--- config.mk ---
export PLATFORM = asap7
export DESIGN_NAME = dac_update_sequencer_flat
export DESIGN_NICKNAME = d
export VERILOG_FILES = /design/src/rtl/dac_ctrl_pkg.sv /design/src/rtl/dac_update_sequencer_if.sv /design/src/rtl/dac_frame_rx.sv /design/src/rtl/dac_update_sequencer.sv /design/src/flat_wrapper.sv
export SDC_FILE = /design/constraint.sdc
export NUM_CORES = 1
export LEC_CHECK = 0
export BUFFER_PORTS_ARGS = -buffer_cell BUFx2_ASAP7_75t_R
export CORE_MARGIN = 0.75
export CORE_UTILIZATION = 35
export CORNER = TC
export DETAILED_ROUTE_END_ITERATION = 6
export GPL_TIMING_DRIVEN = 0
export HOLD_SLACK_MARGIN = 12.0
export PLACE_DENSITY = 0.54
export SLEW_MARGIN = 20
export SYNTH_ARGS = -nofsm -noshare
export SYNTH_HDL_FRONTEND = slang
export SYNTH_SLANG_ARGS = --single-unit
--- constraint.sdc ---
# times in ps, capacitances in fF
create_clock -name clk -period 250 [get_ports clk]
set_input_delay 50 -clock clk [delete_from_list [all_inputs] [get_ports clk]]
set_output_delay 50 -clock clk [all_outputs]
set_load 3 [all_outputs]
--- src/rtl/dac_ctrl_pkg.sv ---
// dac_ctrl_pkg: shared constants and state types for the DAC update sequencer
package dac_ctrl_pkg;
    localparam int SETTLE_W = 8;
    localparam logic [1:0] ADDR_VREF   = 2'b00;
    localparam logic [1:0] ADDR_DATA   = 2'b01;
    localparam logic [1:0] ADDR_SETTLE = 2'b10;
    localparam logic [1:0] ADDR_CTRL   = 2'b11;
    typedef enum logic [1:0] {RX_IDLE, RX_ADDR, RX_PAY, RX_PAR} rx_state_t;
    typedef enum logic {U_IDLE, U_SETTLE} u_state_t;
    function automatic logic [SETTLE_W-1:0] settle_load(input logic [SETTLE_W-1:0] v);
        return (v == '0) ? SETTLE_W'(1) : v;
    endfunction
endpackage

--- src/rtl/dac_update_sequencer_if.sv ---
// dac_update_sequencer_if: serial frame pins, load request and DAC-facing outputs
interface dac_update_sequencer_if #(parameter int DATA_W = 8, parameter int VREF_W = 4);
    logic              sin;
    logic              sval;
    logic              ldac;
    logic [VREF_W-1:0] vref_out;
    logic [DATA_W-1:0] data_out;
    logic              busy;
    logic              done;
    logic              err;
    modport master (output sin, sval, ldac, input vref_out, data_out, busy, done, err);
    modport slave  (input sin, sval, ldac, output vref_out, data_out, busy, done, err);
endinterface

--- src/rtl/dac_frame_rx.sv ---
// dac_frame_rx: strobed serial receiver for start/addr/payload/even-parity frames
module dac_frame_rx import dac_ctrl_pkg::*; #(
    parameter int DATA_W = 8
) (
    input  logic              clk,
    input  logic              rst_n,
    input  logic              sin,
    input  logic              sval,
    output logic              frm_valid,
    output logic [1:0]        frm_addr,
    output logic [DATA_W-1:0] frm_payload,
    output logic              frm_perr
);
    localparam int CW = $clog2(DATA_W);
    rx_state_t         rx_state, rx_nxt;
    logic [CW-1:0]     cnt;
    logic [DATA_W+1:0] sr;
    logic              par;
    always_ff @(posedge clk or negedge rst_n)
        if (!rst_n) rx_state <= RX_IDLE;
        else        rx_state <= rx_nxt;
    always_comb begin
        rx_nxt = rx_state;
        if (sval)
            case (rx_state)
                RX_IDLE: rx_nxt = sin ? RX_ADDR : RX_IDLE;
                RX_ADDR: rx_nxt = (cnt == CW'(1)) ? RX_PAY : RX_ADDR;
                RX_PAY:  rx_nxt = (cnt == CW'(DATA_W - 1)) ? RX_PAR : RX_PAY;
                default: rx_nxt = RX_IDLE;
            endcase
    end
    // cnt restarts on every state change so each field counts from zero
    always_ff @(posedge clk or negedge rst_n)
        if (!rst_n) begin
            cnt <= '0;
            sr  <= '0;
            par <= 1'b0;
        end else if (sval) begin
            cnt <= (rx_nxt != rx_state) ? '0 : cnt + 1'b1;
            if (rx_state == RX_ADDR || rx_state == RX_PAY) begin
                sr  <= {sr[DATA_W:0], sin};
                par <= par ^ sin;
            end else if (rx_state == RX_IDLE) begin
                par <= 1'b0;
            end
        end
    always_comb begin
        frm_valid   = sval && (rx_state == RX_PAR);
        frm_perr    = frm_valid && (par ^ sin);
        frm_addr    = sr[DATA_W+1:DATA_W];
        frm_payload = sr[DATA_W-1:0];
    end
endmodule

--- src/rtl/dac_update_sequencer.sv ---
// dac_update_sequencer: shadow registers from serial frames, load-triggered DAC update with settle timing
module dac_update_sequencer import dac_ctrl_pkg::*; #(
    parameter int DATA_W     = 8,
    parameter int VREF_W     = 4,
    parameter int SETTLE_RST = 16
) (
    input logic                  clk,
    input logic                  rst_n,
    dac_update_sequencer_if.slave bus
);
    logic                frm_valid, frm_perr, acc;
    logic [1:0]          frm_addr;
    logic [DATA_W-1:0]   frm_payload;
    logic [VREF_W-1:0]   vref_sh, vref_q;
    logic [DATA_W-1:0]   data_sh, data_q;
    logic [SETTLE_W-1:0] settle_r, scnt;
    logic                auto_r, auto_go, err_q, done_q, pending;
    logic                start, settle_end, busy;
    u_state_t            u_state, u_nxt;

    dac_frame_rx #(.DATA_W(DATA_W)) u_rx (
        .clk         (clk),
        .rst_n       (rst_n),
        .sin         (bus.sin),
        .sval        (bus.sval),
        .frm_valid   (frm_valid),
        .frm_addr    (frm_addr),
        .frm_payload (frm_payload),
        .frm_perr    (frm_perr)
    );

    assign acc = frm_valid && !frm_perr;

    always_ff @(posedge clk or negedge rst_n)
        if (!rst_n) begin
            vref_sh  <= '0;
            data_sh  <= '0;
            settle_r <= SETTLE_W'(SETTLE_RST);
            auto_r   <= 1'b0;
            auto_go  <= 1'b0;
            err_q    <= 1'b0;
        end else begin
            if (frm_valid) err_q <= frm_perr;
            if (acc && frm_addr == ADDR_VREF)   vref_sh  <= frm_payload[VREF_W-1:0];
            if (acc && frm_addr == ADDR_DATA)   data_sh  <= frm_payload;
            if (acc && frm_addr == ADDR_SETTLE) settle_r <= SETTLE_W'(frm_payload);
            if (acc && frm_addr == ADDR_CTRL)   auto_r   <= frm_payload[0];
            auto_go <= acc && (frm_addr == ADDR_DATA) && auto_r;
        end

    always_ff @(posedge clk or negedge rst_n)
        if (!rst_n) u_state <= U_IDLE;
        else        u_state <= u_nxt;

    always_comb
        u_nxt = start ? U_SETTLE : settle_end ? U_IDLE : u_state;

    always_comb begin
        busy       = (u_state == U_SETTLE);
        start      = (u_state == U_IDLE) && (bus.ldac || auto_go || pending);
        settle_end = busy && (scnt == SETTLE_W'(1));
    end

    // outputs load from the pre-edge shadows, so a same-edge frame write waits for the next update
    always_ff @(posedge clk or negedge rst_n)
        if (!rst_n) begin
            vref_q  <= '0;
            data_q  <= '0;
            scnt    <= '0;
            done_q  <= 1'b0;
            pending <= 1'b0;
        end else begin
            done_q <= settle_end;
            if (start) begin
                vref_q  <= vref_sh;
                data_q  <= data_sh;
                scnt    <= settle_load(settle_r);
                pending <= 1'b0;
            end else if (busy) begin
                scnt <= scnt - 1'b1;
                if (bus.ldac) pending <= 1'b1;
            end
        end

    assign bus.vref_out = vref_q;
    assign bus.data_out = data_q;
    assign bus.busy     = busy;
    assign bus.done     = done_q;
    assign bus.err      = err_q;
endmodule
--- src/flat_wrapper.sv ---
// flat-port wrapper written by rule: the top's interface ports become plain ports
module dac_update_sequencer_flat import dac_ctrl_pkg::*;
#(
    parameter int DATA_W     = 8,
    parameter int VREF_W     = 4,
    parameter int SETTLE_RST = 16
)
  (clk, rst_n, bus_sin, bus_sval, bus_ldac, bus_vref_out, bus_data_out, bus_busy, bus_done, bus_err);
  dac_update_sequencer_if #(.DATA_W(DATA_W), .VREF_W(VREF_W)) bus_i ();
  input logic clk;
  input logic rst_n;
  input wire logic [$bits(bus_i.sin)-1:0] bus_sin;
  input wire logic [$bits(bus_i.sval)-1:0] bus_sval;
  input wire logic [$bits(bus_i.ldac)-1:0] bus_ldac;
  output wire logic [$bits(bus_i.vref_out)-1:0] bus_vref_out;
  output wire logic [$bits(bus_i.data_out)-1:0] bus_data_out;
  output wire logic [$bits(bus_i.busy)-1:0] bus_busy;
  output wire logic [$bits(bus_i.done)-1:0] bus_done;
  output wire logic [$bits(bus_i.err)-1:0] bus_err;
  assign bus_i.sin = bus_sin;
  assign bus_i.sval = bus_sval;
  assign bus_i.ldac = bus_ldac;
  assign bus_vref_out = bus_i.vref_out;
  assign bus_data_out = bus_i.data_out;
  assign bus_busy = bus_i.busy;
  assign bus_done = bus_i.done;
  assign bus_err = bus_i.err;
  dac_update_sequencer #(.DATA_W(DATA_W), .VREF_W(VREF_W), .SETTLE_RST(SETTLE_RST)) u_core (.clk(clk), .rst_n(rst_n), .bus(bus_i));
endmodule
---- Yosys cells after proc, flatten, opt, wreduce, memory -nomap -nowiden ----
Index checks and enable logic that the tools add are counted.
operators by class
  mux-type cells .......................... 16
  eq/ne operators ......................... 10
  add/sub/neg operators ................... 2
  bitwise gates (word level) .............. 2
  reductions and logical operators ........ 24
operator list
  kind                   number
  $mux W8                3
  $logic_and A1 B1 Y1    10
  $mux W1                9
  $eq A2 B2 Y1 const B   4
  $eq A8 B1 Y1 const B   1
  $logic_not A8 Y1       1
  $reduce_bool A2 Y1     4
  $sub A8 B1 Y8 const B  1
  $pmux W2 S3            1
  $reduce_and A2 Y1      3
  $eq A2 B1 Y1 const B   2
  $logic_not A2 Y1       2
  $mux W2                2
  $add A3 B1 Y3 const B  1
  $eq A3 B1 Y1 const B   1
  $eq A3 B3 Y1 const B   1
  $logic_or A1 B1 Y1     3
  $mux W3                1
  $ne A2 B2 Y1           1
  $logic_not A1 Y1       1
  $not A1 Y1             1
  $xor A1 B1 Y1          1
word-level totals
  logic and storage cells ................. 70
  register bits ........................... 62
  output and inout bits ................... 15
  input bits .............................. 5

---- Depth between registers and ports, before layout ----
Gate-level depths: netlist (run 1).
  word-level depth ........................ 7
  mapped depth ............................ 6
  gate-level depth less buffers ........... 4

---- Modules after synthesis ----
A second synthesis (run 1) with hierarchy kept.
second synthesis, totals
  cell total of the unflattened synthesis .. 290
  area, all modules ....................... 44.629 sq um
modules (own cells, without submodules)
  module                cells an instance  sequential area each (sq um)  times used  area each (sq um)
  dac_update_sequencer  203                17.438                        1           32.061
  dac_frame_rx          87                 6.065                         1           12.568

---- Worst setup path after synthesis (run 1) ----
No wires, ideal clock.
  path type ............................... register -> register
  start point ............................. register u_core.u_rx.rx_state[0]
  end point ............................... register u_core.settle_r[0]
  data required time ...................... 231.2 ps
  stages on the path, launching flop included .. 5
  slack ................................... 25.7 ps
  period minus slack after synthesis ...... 224.3 ps
  library setup time ...................... 18.8 ps
  path buffers ............................ 1
  data arrival time ....................... 205.5 ps
  cell sequence ........................... DFFASRHQNx1 -> NOR2x2 -> AND5x2 -> BUFx6f -> OA21x2
between the ends
  longest elaborated chain between the ends .. 6
RTL lines
  element                  RTL line                    RTL
  start, declared          dac_frame_rx.sv:15          rx_state_t rx_state, rx_nxt;
  start signal, assigned   dac_frame_rx.sv:21          else rx_state <= rx_nxt;
  $eq A2 B2 Y1 (*)         dac_frame_rx.sv:48          frm_valid = sval && (rx_state == RX_PAR);
  $logic_and A1 B1 Y1 (*)  dac_frame_rx.sv:48
  $logic_and A1 B1 Y1      dac_frame_rx.sv:49          frm_perr = frm_valid && (par ^ sin);
  $logic_not A1 Y1         dac_update_sequencer.sv:32  assign acc = frm_valid && !frm_perr;
  $logic_and A1 B1 Y1 (*)  dac_update_sequencer.sv:32
  $logic_and A1 B1 Y1 (*)  dac_update_sequencer.sv:46  if (acc && frm_addr == ADDR_SETTLE) settle_r <= SETTLE_W'(frm_payload);
  end signal, assigned     dac_update_sequencer.sv:38  settle_r <= SETTLE_W'(SETTLE_RST);
  end signal, assigned     dac_update_sequencer.sv:46
  end, declared            dac_update_sequencer.sv:16  logic [SETTLE_W-1:0] settle_r, scnt;
Mark *: on every way between the ends. The rest lies on a longest branch, timed or not.
A chain may end at the register's enable or synchronous reset.

---- Worst setup path after layout (run 1) ----
  start point ............................. register u_core.u_rx.sr[9]
  end point ............................... register u_core.settle_r[7]
between the ends
  longest elaborated chain between the ends .. 2
RTL lines
  element                 RTL line                    RTL
  start, declared         dac_frame_rx.sv:17          logic [DATA_W+1:0] sr;
  start signal, assigned  dac_frame_rx.sv:41          sr <= {sr[DATA_W:0], sin};
  $eq A2 B2 Y1            dac_update_sequencer.sv:46
  $logic_and A1 B1 Y1     dac_update_sequencer.sv:46
No other way between the ends.

==> flow_summary.toml, run 1 <==
[sta]
period_minus_slack_ps = 241
setup_viol = 0
max_freq_mhz = 4150
clock_skew_ps = 4.33
maxSlewViolCount = 0
finalCritPeriodShare = 0.965
finalSetupTns_ps = 0
rsz0062_at_grt = "no"
hold_violations = 0
worst_pin_slew_ps = 208
max_slew_margin = 0.350

[synthesis]
yosys.area.top_type = "DFFASRHQNx1"
yosysMostFrequentCell = "DFFASRHQNx1"
synth-seq-cells = 62
synth_area_um2 = 43.7
synthDistinctLibCells = 36
netlist.area_leader.share = 0.538
yosysSeqAreaShare = 0.538
synthTopCellsByCount = "DFFASRHQNx1, INVx1, NAND2x1"
synthTopCellsByArea = "DFFASRHQNx1, AOI21x1, OA21x2"
postSynth.asyncResetShare = 1.00
yosys_warnings = 1
synth_ff_type = "DFFASRHQNx1"
synth.avg_cell_area_um2 = 0.160
syn_inst = 273

[flow_run]
cap_violations = 0

[clock_tree]
clk_pin_slew_worst_paths_ps = 21
clockRootBuffer = "BUFx4"
tritoncts = "built"
clkSinkCount = 62
ctsHoldBuffers = 0
htree_num_levels = 3
numCtsBuffers = 9
clk_latency_ps = 62
cts_buffer_depth = 2

[route]
wl_um = 729
drt-m2-wl_um = 306
num_vias = 2724
firstDrtPassIters = 3
wl_m3_um = 370
antenna_left = 0
drtIter0Drc = 70
dr_wl_m4_um = 33
wire_per_inst_um = 1.61
viasPerCell = 6.03
drc = 0

[die]
die_h_um = 12.7
initial_core_util = 0.355
rows = 41
io-pin-count = 20
die_area_um2 = 161
core_area_um2 = 123
die_w_um = 12.7

[placement]
place_hpwl_um = 518
port_buffers = 19
gp_congestion = 0.531

[pwr]
p_clk_frac = 0.256
p_int_uw = 575
switching_share = 0.349
combPwrFrac = 0.297
power_uw = 883
p_sw_uw = 308
leakage_uw = 0.0395
peakVddDrop_uv = 4920
power_density_nw_per_um2 = 16900
p_seq_frac = 0.447

[setup_path]
critPathMaxFanout = 10
path_cells = "INVx1 > AND5x2 > BUFx6f > OA21x2"
slowest_stage = "DFFASRHQNx1"
worst_setup_path_end_kind = "flop"
critPathTopFamily = "flip-flops"
worstRegToRegCells = 4
crit_required_ps = 293
worstSetupStartpointType = "flop"
path_buf_inv = 2
cp-startpoint = "u_core.u_rx.sr[9]"
critical_path_class = "flop to flop"
critical-path-max-stage-delay_ps = 84
crit_end = "u_core.settle_r[7]"
cp.depth = 4
cp.arrival_ps = 284
reg2reg_slack_ps = 9
worstReg2RegStart = "u_core.u_rx.sr[9]"
reg2reg_to = "u_core.settle_r[7]"

[final_layout]
num-nets-final = 370
fillCellCount = 674
seq_area_um2 = 23.5
area_growth_pct = 19.4
drive_gt1_frac = 0.268
multi_input_area_um2 = 17.6
n_antenna_cell = 0

[global_routing]
grt_max_degree = 63
grt_pass1_wl_mm = 1.21
grtUsageTotal = 0.0591
first_global_vias = 2559
grt-ovfl-total = 0

[min_path]
hp-class = "input port to asynchronous set/reset pin"

[outcome]
status = "finished, final reports clean"
## cells in the final DEF (no fill, tap or decap), types with 3 or more instances in the layout
master | netlist | final
TIEHIx1 | 1 | 62
OR3x1 | 10 | 10
NOR2x1 | 3 | 3
DFFASRHQNx1 | 62 | 62
NAND2x1 | 27 | 27
AND3x1 | 17 | 17
AO21x1 | 6 | 6
AO221x1 | 4 | 4
BUFx4 | 0 | 9
AOI21x1 | 26 | 26
OA21x2 | 24 | 24
AND2x2 | 16 | 16
AND4x1 | 9 | 9
BUFx6f | 3 | 5
BUFx2 | 4 | 23
BUFx3 | 3 | 4
INVx3 | 0 | 3
INVx1 | 32 | 32
OAI21x1 | 3 | 3
## worst min-delay path by stage
| stage | from | endpoint | slack [ps] | cells after the start |
|---|---|---|---|---|
| after floorplan | rst_n | u_core.settle_r[4] | 23 | 0 |
| after global placement | u_core.data_sh[2] | u_core.data_sh[2] | 60 | 1 |
| after detailed placement | u_core.data_sh[5] | u_core.data_sh[5] | 60 | 1 |
| after CTS | bus_ldac | u_core.pending | 15 | 2 |
| after global routing | bus_ldac | u_core.pending | 13 | 2 |
| final | rst_n | u_core.u_rx.cnt[2] | 10 | 1 |
## worst reg2reg max path: cells and delay by family, from the launching register on
kind | cells | stage delay, ps
AOI/OAI and AO/OA | 1 | 23
buffers and inverters | 2 | 64
DFF | 1 | 84
and+or+nand+nor | 1 | 52
## layer usage
layer,GRT usage,part of all wire,vias to the layer above
M7,0,0,-
M5,0.0219,0.025,0
M2,0.134,0.42,1572
M4,0.0178,0.045,24
M1,-,-,1047
M6,0,0,0
M3,0.117,0.51,81
## metrics by stage
step | std cells | area [um^2] | setup slack, ps | utilization | hold slack [ps]
floorplan | 334 | 46.3 | 25.7 | - | 23.3
global placement | 435 | 50.1 | 11.0 | 0.407 | 60.2
detailed placement | 435 | 50.1 | 11.9 | 0.407 | 60.3
CTS | 451 | 51.9 | 4.64 | 0.422 | 15.3
global route | 452 | 52.2 | 1.59 | 0.424 | 13.4
finish | 452 | 52.2 | 8.78 | 0.424 | 9.93
## power groups by stage
stage	Clock (uW)	Combinational [uW]	Sequential (uW)
6_report	226	263	395
5_1_grt	241	276	400
3_3_place_gp	0	249	408
4_1_cts	230	251	401
3_5_place_dp	0	250	408
2_1_floorplan	0	221	395
## state kept, by name, summed over array words and instances (netlist names), 2 cells and up
name / flops
u_core.bus.data_out: 8
u_core.bus.vref_out: 4
u_core.data_sh: 8
u_core.scnt: 8
u_core.settle_r: 8
u_core.u_rx.cnt: 3
u_core.u_rx.rx_state: 2
u_core.u_rx.sr: 10
u_core.vref_sh: 4
## repair_timing
item                                    4_1_cts  5_1_grt
endpoints found under the hold margin         0        0
setup buffers                                 0        1
resized for setup                             1        2
endpoints found under the setup margin        1        3
## layout make-up
cell class | count | area share
sequential | 62 | 0.451
timing repair buffer | 20 | 0.0299
clock inverter | 2 | 0.00279
tap | 82 | 0.0458
tie | 62 | 0.0520
buffer | 11 | 0.0224
multi-input combinational | 166 | 0.337
clock buffer | 14 | 0.0316
inverter | 33 | 0.0282
## kinds of logic (layout without fill, tap and decap cells)
| group | Yosys count | after routing | synth area share |
|---|---|---|---|
| simple gates | 91 | 91 | 0.198 |
| compound gates | 70 | 70 | 0.186 |
| flops | 62 | 62 | 0.538 |
| buf+inv | 44 | 80 | 0.0587 |
| xor+xnor | 4 | 4 | 0.0150 |
| fa+ha+maj | 1 | 1 | 0.00300 |
| other cells | 1 | 62 | 0.00100 |
No activity file was read; power rests on OpenSTA's default activity.
==> run 2: changes to the inputs <==
clock period = 270 ps   (was 250 ps; I/O delays follow)
==> run 2 against run 1 <==
  * Routed wire length decreased by 0.27%
  * Global-route usage unchanged
  * Worst setup slack improved by 10 ps
  * Via count decreased by 0.51%
  * Clock skew increased by 0.19 ps
  * Sequential cell count unchanged
  * Critical path depth decreased by 1
  * Sequential power decreased by 6.3%
  * Power decreased by 8.1%
  * Cell count decreased by 0.22%
  * First-iteration DRC count decreased by 5.7%
  * Highest routed layer unchanged
==> flow_summary.toml, run 2 (synthesis results as in run 1) <==
[clock_tree]
postCtsSetupRepairBufs = 0
clkSinkCount = 62
clk_pin_slew_worst_paths_ps = 21
ctsResizeCount = 0
ctsHoldBuffers = 0
clk_latency_ps = 62
clockRootBuffer = "BUFx4"
htree_num_levels = 3
numCtsBuffers = 9
cts_buffer_depth = 2
tritoncts = "built"

[route]
drt-m2-wl_um = 307
wire_per_inst_um = 1.61
viasPerCell = 6.01
num_vias = 2710
wl_m3_um = 368
dr_wl_m4_um = 32
drc = 0
drtIter0Drc = 66
wl_um = 727
top_layer = "M5"
firstDrtPassIters = 3
antenna_left = 0

[global_routing]
grtUsageTotal = 0.0591
first_global_vias = 2559
grt_max_degree = 63
grt_pass1_wl_mm = 1.21
grt-ovfl-total = 0

[sta]
period_minus_slack_ps = 251
rsz0062_at_grt = "no"
max_freq_mhz = 3990
clock_skew_ps = 4.52
worst_pin_slew_ps = 209
hold_violations = 0
finalSetupTns_ps = 0
max_slew_margin = 0.346
finalCritPeriodShare = 0.929
maxSlewViolCount = 0
setup_viol = 0

[min_path]
hp-class = "input port to asynchronous set/reset pin"

[pwr]
peakVddDrop_uv = 4560
leakage_uw = 0.0390
power_uw = 812
power_density_nw_per_um2 = 15600

[setup_path]
critPathMaxFanout = 8
critPathTopFamily = "buffers and inverters"
worstRegToRegCells = 5
path_buf_inv = 3
cp.depth = 3
worst_setup_path_end_kind = "output port"
slowest_stage = "DFFASRHQNx1"
path_cells = "BUFx3 > INVx2 > BUFx2"
critical-path-max-stage-delay_ps = 59
crit_required_ps = 216
worstSetupStartpointType = "flop"
critical_path_class = "flop to output port"
cp.arrival_ps = 197

[die]
die_h_um = 12.7
io-pin-count = 20
die_w_um = 12.7
rows = 41
die_area_um2 = 161
initial_core_util = 0.355
core_area_um2 = 123

[placement]
gp_congestion = 0.531
dpl.cell_count = 435
port_buffers = 19
place_hpwl_um = 518

[final_layout]
regMostFlops = "u_core.u_rx.sr"
fillCellCount = 674
largest_reg_flops = 10
n_antenna_cell = 0
layout_common_cells = "DFFASRHQNx1, TIEHIx1, INVx1"
area_growth_pct = 18.9
num-nets-final = 369
utilization = 0.422
finalNonFillerCells = 451
drive_gt1_frac = 0.266

[outcome]
status = "finished, final reports clean"

[flow_run]
cap_violations = 0
[run 2: worst paths after layout]
path	from	end	slack, ps
hold reg to reg	u_core.data_sh[5]	u_core.data_sh[5]	59
min in group clk	bus_ldac	u_core.pending	21
setup / recovery	u_core.bus.busy	bus_busy	19
setup reg to reg	u_core.u_rx.rx_state[0]	u_core.settle_r[3]	25
hold / removal	rst_n	u_core.u_rx.cnt[2]	14
max in group asynchronous	rst_n	u_core.settle_r[4]	166
[run 2: area by class of cell]
class | count | area, um^2 | share of cell area
clock buffers | 14 | 1.65 | 0.0317
flip-flops and latches | 62 | 23.5 | 0.453
plain buffers | 11 | 1.11 | 0.0213
repair buffers | 19 | 1.40 | 0.0270
well taps | 82 | 2.39 | 0.0460
multi-input cells | 166 | 17.6 | 0.338
inverters | 33 | 1.46 | 0.0281
clock inverters | 2 | 0.146 | 0.00281
tie cells | 62 | 2.71 | 0.0522
[run 2: per-stage QoR]
| stage | hold WS, ps | setup WS, ps | cell area [um^2] |
|---|---|---|---|
| 3_5_place_dp | 60.3 | 31.4 | 50.1 |
| 5_1_grt | 17.5 | 7.12 | 51.9 |
| 4_1_cts | 19.3 | 15.7 | 51.9 |
| 6_report | 13.7 | 19.1 | 51.9 |
| 2_1_floorplan | 27.3 | 45.7 | 46.3 |
| 3_3_place_gp | 60.2 | 31.0 | 50.1 |
[run 2: power breakdown]
group	leakage, uW	switching, uW	internal [uW]
combinational	0.0258	123	109
sequential	0.0109	64.2	306
clock	0.00222	97.0	113
total	0.0390	284	528
[run 2: per-layer routing]
| metal | up-vias | track usage |
|---|---|---|
| M7 | - | 0 |
| M5 | 0 | 0.0219 |
| M3 | 77 | 0.117 |
| M2 | 1564 | 0.134 |
| M1 | 1045 | - |
| M6 | 0 | 0 |
| M4 | 24 | 0.0178 |
==> run 3: changes to the inputs <==
SYNTH_HIERARCHICAL = 1   (was not set)
SYNTH_MINIMUM_KEEP_SIZE = 0   (was not set)
==> run 3 against run 2 <==
  * The flow now finishes with violations (setup timing)
  * Fmax is 8.8% lower
  * Critical path depth increased by 6
  * Die area rose by 1.9%
  * Clock power shrank 4%
  * Routed wire length rose by 6.7%
  * Sequential share of layout area down 3.3 points
  * Synthesized cell count grew 6.2%
  * Worst hold slack improved by 3.4 ps
  * Critical endpoint is now u_core/settle_r[6]
  * Largest power group unchanged
==> flow_summary.toml, run 3 <==
[outcome]
status = "complete, but fails checks"
failed_checks = "setup timing"

[sta]
setup_ws_ps = -4.94
max_freq_mhz = 3640
rsz0062_at_grt = "yes"
hold_violations = 0
max_slew_margin = 0.363
setup_viol = 15
maxSlewViolCount = 0
period_minus_slack_ps = 275
worst_pin_slew_ps = 204
clock_skew_ps = 3.41
finalCritPeriodShare = 1.02

[pwr]
leakage_uw = 0.0481
switching_share = 0.331
p_int_uw = 648
p_clk_frac = 0.208
power_density_nw_per_um2 = 17300
p_seq_frac = 0.415
p_sw_uw = 321
combPwrFrac = 0.376
peakVddDrop_uv = 5890

[synthesis]
yosys_warnings = 34
synth.avg_cell_area_um2 = 0.154
yosys.area.top_type = "DFFASRHQNx1"
synthTopCellsByArea = "DFFASRHQNx1, OA21x2, NAND2x1"
postSynth.asyncResetShare = 1.00
syn_inst = 290
synthDistinctLibCells = 41
yosysMostFrequentCell = "DFFASRHQNx1"
synth-seq-cells = 62
synth_area_um2 = 44.6
netlist.area_leader.share = 0.527
synth_ff_type = "DFFASRHQNx1"
synthTopCellsByCount = "DFFASRHQNx1, OA21x2, INVx1"
yosysSeqAreaShare = 0.527

[die]
die_w_um = 12.8
initial_core_util = 0.357
core_area_um2 = 125
die_area_um2 = 164
io-pin-count = 20
die_h_um = 12.8
rows = 41

[global_routing]
grt_pass1_wl_mm = 1.28
grtUsageTotal = 0.0612
grt_max_degree = 63
grt-ovfl-total = 0
first_global_vias = 2651

[placement]
dpl.cell_count = 450
gp_congestion = 0.520
port_buffers = 18
place_area_um2 = 51.4
place_hpwl_um = 504

[clock_tree]
clkSinkCount = 62
cts_buffer_depth = 2
numCtsBuffers = 9
clk_latency_ps = 61
ctsHoldBuffers = 0
tritoncts = "built"
clockRootBuffer = "BUFx4"
clk_pin_slew_worst_paths_ps = 20
htree_num_levels = 3

[final_layout]
utilization = 0.448
largest_reg_flops = 10
fillCellCount = 621
layout_common_cells = "DFFASRHQNx1, TIEHIx1, OA21x2"
regMostFlops = "u_core/u_rx/sr"
num-nets-final = 400
finalNonFillerCells = 480
area_growth_pct = 25.4
final_area_um2 = 56.0
n_antenna_cell = 0
drive_gt1_frac = 0.379

[setup_path]
critPathMaxFanout = 5
critical_path_class = "flop to flop"
worst_setup_path_end_kind = "flop"
worstSetupStartpointType = "flop"
cp.arrival_ps = 318
crit_required_ps = 314

[route]
wire_per_inst_um = 1.62
viasPerCell = 6.10
firstDrtPassIters = 2
drc = 0
wl_um = 776
drtIter0Drc = 66
num_vias = 2929
antenna_left = 0

[min_path]
hp-class = "input port to asynchronous set/reset pin"

[flow_run]
cap_violations = 0
==> run 3: changes by cell type in the layout (fill, tap and decap cells not counted), moves of 12 or more <==
cell | before | now
AND3x1 | 17 | 5
AO21x1 | 6 | 21
AND2x2 | 16 | 2
AOI21x1 | 26 | 3
OA21x2 | 24 | 43
==> run 3: metrics by stage <==
| step | setup WS (ps) | hold WS (ps) | total power, uW | TNS (ps) |
|---|---|---|---|---|
| 6_report | -4.94 | 17.0 | 969 | -44.1 |
| 5_1_grt | -10.6 | 19.3 | 1010 | -122 |
| 4_1_cts | -4.15 | 16.8 | 957 | -13.9 |
| 3_5_place_dp | -25.0 | 63.6 | 732 | -244 |
| 3_3_place_gp | -27.2 | 62.6 | 730 | -279 |
| 2_1_floorplan | -7.87 | 27.3 | 688 | -21.7 |
==> run 3: final timing paths <==
path	from	endpoint	slack (ps)	depth (start not counted)
setup / recovery	u_core/u_rx/rx_state[1]	u_core/settle_r[6]	-5	9
hold / removal	rst_n	u_core/bus.vref_out[1]	17	1
setup reg to reg	u_core/u_rx/rx_state[1]	u_core/settle_r[6]	-5	9
hold reg to reg	u_core/auto_r	u_core/auto_go	63	1
max in group asynchronous	rst_n	u_core/settle_r[4]	155	1
min in group clk	bus_sval	u_core/u_rx/rx_state[0]	20	3
==> run 3: power by group through the flow <==
| stage | logic, uW | registers, uW | clock network (uW) |
|---|---|---|---|
| 2_1_floorplan | 290 | 398 | 0 |
| 3_3_place_gp | 324 | 406 | 0 |
| 3_5_place_dp | 326 | 405 | 0 |
| 4_1_cts | 354 | 397 | 206 |
| 5_1_grt | 386 | 407 | 213 |
| 6_report | 365 | 402 | 202 |
==> run 3: kinds of logic (layout without fill, tap and decap cells) <==
kind of cell | after synthesis | count (layout) | synth area share
flip-flops | 62 | 62 | 0.527
adder cells (fa/ha/maj) | 1 | 1 | 0.00294
other | 2 | 62 | 0.00196
buffers and inverters | 61 | 109 | 0.0885
AND/OR/NAND/NOR | 74 | 74 | 0.157
AO/OA/AOI/OAI | 86 | 86 | 0.208
XOR/XNOR | 4 | 4 | 0.0144
==> run 3: repair_timing <==
action / in CTS / in global routing
gates resized for setup: 6 / 13
setup buffers: 14 / 2
pin swaps: 2 / 1
setup endpoints to repair: 22 / 21
==> run 3: area by class of cell <==
| cell class | instances | area, um^2 | share of cell area |
|---|---|---|---|
| inverter | 44 | 2.07 | 0.0370 |
| buffer | 17 | 2.25 | 0.0401 |
| sequential | 62 | 23.5 | 0.420 |
| timing repair buffer | 34 | 3.43 | 0.0612 |
| clock buffer | 14 | 1.65 | 0.0294 |
| tie | 62 | 2.71 | 0.0485 |
| tap | 82 | 2.39 | 0.0427 |
| multi-input combinational | 165 | 18.0 | 0.321 |
==> run 3: critical path: stages, from the launching register on <==
cell,delay (ps)
DFFASRHQNx1,60
BUFx6f,21
INVx4,6
AND3x4,26
AND3x4,26
OR4x1,39
BUFx6f,24
BUFx12f,20
NAND2x2,9
OA21x2,23
==> run 3: metal layers <==
layer | vias to the layer above | part of all wire | wire length [um] | track usage
M7 | - | 0 | 0 | 0
M6 | 0 | 0 | 0 | 0
M5 | 0 | 0.018 | 14 | 0.0140
M4 | 22 | 0.066 | 51 | 0.0244
M3 | 125 | 0.50 | 387 | 0.117
M2 | 1674 | 0.42 | 323 | 0.147
M1 | 1108 | - | - | -
